--- src/rtl/reg_write_arbiter_pkg.sv ---
// Shared definitions for the two-requester register write arbiter:
// state encoding, default data width and a grant-vector helper.
package reg_write_arbiter_pkg;

   localparam int WIDTH_DEFAULT = 8;

   typedef enum logic [1:0] {
      IDLE  = 2'd0,
      GRANT = 2'd1,
      DONE  = 2'd2
   } state_t;

   function automatic logic [1:0] oneHot(input logic idx);
      return idx ? 2'b10 : 2'b01;
   endfunction

endpackage

--- src/rtl/reg_write_arbiter_if.sv ---
// Requester-side bus of the write arbiter: requests and data in, grant,
// write-complete, register contents and busy status out.
interface reg_write_arbiter_if
   import reg_write_arbiter_pkg::*;
#(
   parameter int WIDTH = WIDTH_DEFAULT
) ();

   logic [1:0]       req;
   logic [WIDTH-1:0] din0;
   logic [WIDTH-1:0] din1;
   logic [1:0]       gnt;
   logic [1:0]       ack;
   logic [WIDTH-1:0] q;
   logic             busy;

   modport master (
      output req, din0, din1,
      input  gnt, ack, q, busy
   );

   modport slave (
      input  req, din0, din1,
      output gnt, ack, q, busy
   );

endinterface

--- src/rtl/reg_write_arbiter_dff_en_clrn.sv ---
// WIDTH-bit D register with load enable and asynchronous active-low clear;
// holds the shared register contents.
module dff_en_clrn #(
   parameter int WIDTH = 8
) (
   input  logic             clk,
   input  logic             clrn,
   input  logic             en,
   input  logic [WIDTH-1:0] d,
   output logic [WIDTH-1:0] q
);

   always_ff @(posedge clk or negedge clrn) begin
      if (!clrn) begin
         q <= '0;
      end else if (en) begin
         q <= d;
      end
   end

endmodule

--- src/rtl/reg_write_arbiter.sv ---
// Two-requester arbiter for a single shared register: IDLE -> GRANT -> DONE,
// with ties broken in favour of the requester that was not served last.
module reg_write_arbiter
   import reg_write_arbiter_pkg::*;
#(
   parameter int WIDTH = WIDTH_DEFAULT
) (
   input  logic                 clk,
   input  logic                 clrn,
   reg_write_arbiter_if.slave   bus
);

   state_t           r_state;
   logic             r_sel;
   logic             r_last;
   logic [1:0]       r_gnt;
   logic [1:0]       r_ack;
   logic             r_busy;

   logic             w_winner;
   logic             w_load;
   logic [WIDTH-1:0] w_d;

   // On a tie the requester not recorded in r_last wins.
   always_comb begin
      w_winner = (bus.req == 2'b11) ? ~r_last : bus.req[1];
      w_load   = (r_state == GRANT);
      w_d      = r_sel ? bus.din1 : bus.din0;
   end

   always_ff @(posedge clk or negedge clrn) begin
      if (!clrn) begin
         r_state <= IDLE;
         r_sel   <= 1'b0;
         r_last  <= 1'b1;
         r_gnt   <= 2'b00;
         r_ack   <= 2'b00;
         r_busy  <= 1'b0;
      end else begin
         case (r_state)
            IDLE: begin
               r_ack <= 2'b00;
               if (bus.req != 2'b00) begin
                  r_sel   <= w_winner;
                  r_gnt   <= oneHot(w_winner);
                  r_busy  <= 1'b1;
                  r_state <= GRANT;
               end else begin
                  r_gnt   <= 2'b00;
                  r_busy  <= 1'b0;
               end
            end
            GRANT: begin
               r_ack   <= oneHot(r_sel);
               r_gnt   <= 2'b00;
               r_last  <= r_sel;
               r_busy  <= 1'b1;
               r_state <= DONE;
            end
            DONE: begin
               r_ack   <= 2'b00;
               r_gnt   <= 2'b00;
               r_busy  <= 1'b0;
               r_state <= IDLE;
            end
            default: begin
               r_ack   <= 2'b00;
               r_gnt   <= 2'b00;
               r_busy  <= 1'b0;
               r_state <= IDLE;
            end
         endcase
      end
   end

   // The register loads only on the GRANT->DONE edge, so a reset during
   // GRANT clears it before the write can land.
   dff_en_clrn #(.WIDTH(WIDTH)) u_qReg (
      .clk  (clk),
      .clrn (clrn),
      .en   (w_load),
      .d    (w_d),
      .q    (bus.q)
   );

   assign bus.gnt  = r_gnt;
   assign bus.ack  = r_ack;
   assign bus.busy = r_busy;

endmodule

--- src/flat_wrapper.sv ---
// flat-port wrapper written by rule: the top's interface ports become plain ports
module reg_write_arbiter_flat import reg_write_arbiter_pkg::*;
#(
   parameter int WIDTH = WIDTH_DEFAULT
)
  (clk, clrn, bus_req, bus_din0, bus_din1, bus_gnt, bus_ack, bus_q, bus_busy);
  reg_write_arbiter_if #(.WIDTH(WIDTH)) bus_i ();
  input  logic clk;
  input  logic clrn;
  input wire logic [$bits(bus_i.req)-1:0] bus_req;
  input wire logic [$bits(bus_i.din0)-1:0] bus_din0;
  input wire logic [$bits(bus_i.din1)-1:0] bus_din1;
  output wire logic [$bits(bus_i.gnt)-1:0] bus_gnt;
  output wire logic [$bits(bus_i.ack)-1:0] bus_ack;
  output wire logic [$bits(bus_i.q)-1:0] bus_q;
  output wire logic [$bits(bus_i.busy)-1:0] bus_busy;
  assign bus_i.req = bus_req;
  assign bus_i.din0 = bus_din0;
  assign bus_i.din1 = bus_din1;
  assign bus_gnt = bus_i.gnt;
  assign bus_ack = bus_i.ack;
  assign bus_q = bus_i.q;
  assign bus_busy = bus_i.busy;
  reg_write_arbiter #(.WIDTH(WIDTH)) u_core (.clk(clk), .clrn(clrn), .bus(bus_i));
endmodule
--- config.mk ---
export PLATFORM = asap7
export DESIGN_NAME = reg_write_arbiter_flat
export DESIGN_NICKNAME = d
export VERILOG_FILES = /design/src/rtl/reg_write_arbiter_pkg.sv /design/src/rtl/reg_write_arbiter_if.sv /design/src/rtl/reg_write_arbiter_dff_en_clrn.sv /design/src/rtl/reg_write_arbiter.sv /design/src/flat_wrapper.sv
export SDC_FILE = /design/constraint.sdc
export NUM_CORES = 1
export LEC_CHECK = 0
export ABC_AREA = 1
export BUFFER_PORTS_ARGS = -buffer_cell BUFx2_ASAP7_75t_R
export CAP_MARGIN = 40
export CORE_MARGIN = 1.5
export CORE_UTILIZATION = 40
export CORNER = TC
export CTS_CLUSTER_DIAMETER = 15
export DETAILED_ROUTE_END_ITERATION = 10
export HOLD_SLACK_MARGIN = 8.0
export PLACE_DENSITY = 0.65
export SYNTH_ARGS = -nofsm -noshare
export SYNTH_HDL_FRONTEND = slang
export SYNTH_SLANG_ARGS = --single-unit
--- constraint.sdc ---
# times in ps, capacitances in fF
create_clock -name clk -period 200 [get_ports clk]
set_input_delay 40 -clock clk [delete_from_list [all_inputs] [get_ports clk]]
set_output_delay 40 -clock clk [all_outputs]
set_load 2 [all_outputs]
==> qor.yml <==
die_w_um: 8.88
cts_tree: "built"
track_usage_pct: 3.79
worstPathArrival_ps: 146
place_area_um2: 17.7
drt_iter0_drc: 10
ir_worst_vdd_mv: 16.8
fmax_mhz: 5380
drv_cap: 0
fp-row-count: 21
final_cells: 203
final_cell_area_um2: 18.6
setup_viol: 0
num_antenna_cells: 0
yosysTopAreaCellShare_pct: 46.6
slew_viol_final: 0
endpoint_kind: "primary output"
globalRouteOverflowTotal: 0
gp_congestion: 0.458
ant_nets: 0
yosysTopAreaCell: "DFFASRHQNx1"
finalNetCount: 182
worstReg2RegStart: "u_core.r_state[0]"
grt_pass1_vias: 918
relSlewSlack_pct: 76.9
p_sw_share_pct: 41.5
finalPower_uw: 563
power_density_nw_per_um2: 30200
drc: 0
ios: 33
cts_max_level: 1
cts-buffers-inserted: 3
synthCells: 105
yosysMostFrequentCell: "INVx1"
wl_m4_um: 21
synth_warnings: 1
hp-class: "in -> async"
initial_utilization_pct: 41.8
p_leak_uw: 0.0116
r2r_end: "u_core.u_qReg.q[7]"
synth_cell_types: 15
synth.area.top_cells: "DFFASRHQNx1 (47%), NOR2x1 (11%), INVx1 (8.9%)"
clkPwrFrac_pct: 9.0
coreArea_um2: 33.1
dieArea_um2: 78.9
min_period_over_period_pct: 92.9
worst_pin_slew_ps: 74.0
crit_path_start_kind: "flop"
dp.cells: 194
portBuffers: 32
insertion_delay_ps: 44
status: "completed"
fillers: 192
clock_sinks: 17
async_flop_share_pct: 100
synthFlopType: "DFFASRHQNx1"
synth_area_per_cell_um2: 0.132
drive_gt1_share_pct: 36.6
syn2layout_area_growth_pct: 34.7
cts.path.max_buffers: 2
routed_wl_um: 223
num_vias: 908
synthTopCellsByCount: "INVx1 (28), NOR2x1 (18), DFFASRHQNx1 (17)"
grt_max_degree: 20
p_seq_share_pct: 32.0
dp_hpwl_um: 192
yosysSeqAreaShare_pct: 46.6
clkTransAtPathRegs_ps: 29
r2r_cells: 5
wl_m3_um: 105
worstPathRequired_ps: 160
synth.cell_area_um2: 13.8
hold_viol: 0
grt_pass1_wl_um: 383
ys_ff_latch: 17
fin_crit_ps: 186
viasPerCell: 4.47
wl_per_cell_um: 1.10
firstDrtPassIters: 2
clockRootBuffer: "BUFx2"
rsz0062_at_grt: "false"
p_comb_share_pct: 59.0
setup_tns_ps: 0
cts_resized: 0
p_switching_uw: 234
crit_path_max_fanout: 2
die_h_um: 8.88
crit_type: "reg -> out"
p_int_uw: 330
fin_skew_ps: 3.69
wl_m2_um: 68
rrSetupSlack_ps: 22
per-layer routing:
layer / up-vias / part of all wire (%) / GRT usage (%)
M7: - / 0 / 0
M2: 454 / 30 / 6.76
M5: 0 / 12 / 2.80
M6: 0 / 0 / 0
M4: 21 / 9.4 / 1.52
M3: 47 / 47 / 7.64
M1: 386 / - / -
cells in the final DEF (no fill, tap or decap):
cell	n
AND2x2	8
BUFx3	3
AND2x4	2
OAI21x1	10
BUFx2	37
INVx2	1
DFFASRHQNx1	17
INVx1	28
NOR2x2	3
AOI21x1	1
NOR2x1	18
BUFx6f	4
NAND2x2	1
NAND2x1	11
TIEHIx1	17
worst max path at each step:
| stage | start | endpoint | slack (ps) | cells past startpoint |
|---|---|---|---|---|
| 3_3_place_gp | u_core.r_state[0] | u_core.u_qReg.q[3] | 11 | 4 |
| 4_1_cts | u_core.r_state[0] | u_core.u_qReg.q[3] | 3 | 4 |
| 5_1_grt | u_core.u_qReg.q[3] | bus_q[3] | 5 | 2 |
| 2_1_floorplan | u_core.r_state[1] | u_core.u_qReg.q[0] | 34 | 4 |
| 3_5_place_dp | u_core.r_state[0] | u_core.u_qReg.q[0] | 6 | 4 |
| 6_report | u_core.u_qReg.q[0] | bus_q[0] | 14 | 2 |
registers in the layout, summed over array words and instances, names as in the netlist:
signal / cells
u_core.u_qReg.q: 8
u_core.bus.gnt: 2
u_core.bus.ack: 2
u_core.bus.busy: 1
u_core.r_state: 2
u_core.r_last: 1
u_core.r_sel: 1
power by group through the flow:
| stage | Clock [uW] | Combinational, uW | Sequential, uW |
|---|---|---|---|
| CTS | 51.5 | 310 | 181 |
| finish | 50.6 | 332 | 181 |
| global placement | 0 | 304 | 184 |
| floorplan | 0 | 263 | 182 |
| detailed placement | 0 | 309 | 184 |
| global route | 53.5 | 352 | 183 |
cell families after synthesis:
kind of cell | synth area share [%]
AO/OA/AOI/OAI | 9.27
buffers and inverters | 14.1
flip-flops | 46.6
other | 0.316
AND/OR/NAND/NOR | 29.7
worst max-delay path, cell delays in order, from the launching register on:
cell         delay [ps]
DFFASRHQNx1          61
INVx1                17
BUFx2                24
layout make-up:
class	instances	area, um^2	share of cell area, %
flip-flops and latches	17	6.44	34.6
multi-input cells	54	5.39	29.0
repair buffers	40	3.25	17.4
inverters	29	1.28	6.89
well taps	42	1.22	6.57
tie cells	17	0.744	3.99
clock buffers	4	0.292	1.56
per-stage QoR:
step           hold slack [ps]  worst slack (ps)  utilization, %
6_report                  12.0              14.3            56.3
5_1_grt                   14.8              4.62            56.3
4_1_cts                   13.6              3.46            54.8
3_5_place_dp              52.0              5.82            53.7
3_3_place_gp              51.4              10.5            53.7
2_1_floorplan             13.3              33.8               -
timing repair:
item                       CTS  global route
hold endpoints to repair    16             0
setup endpoints to repair    0             3
setup buffers                0             4
hold buffers                 1             0
Note: power is estimated with default switching activity, not from simulation.
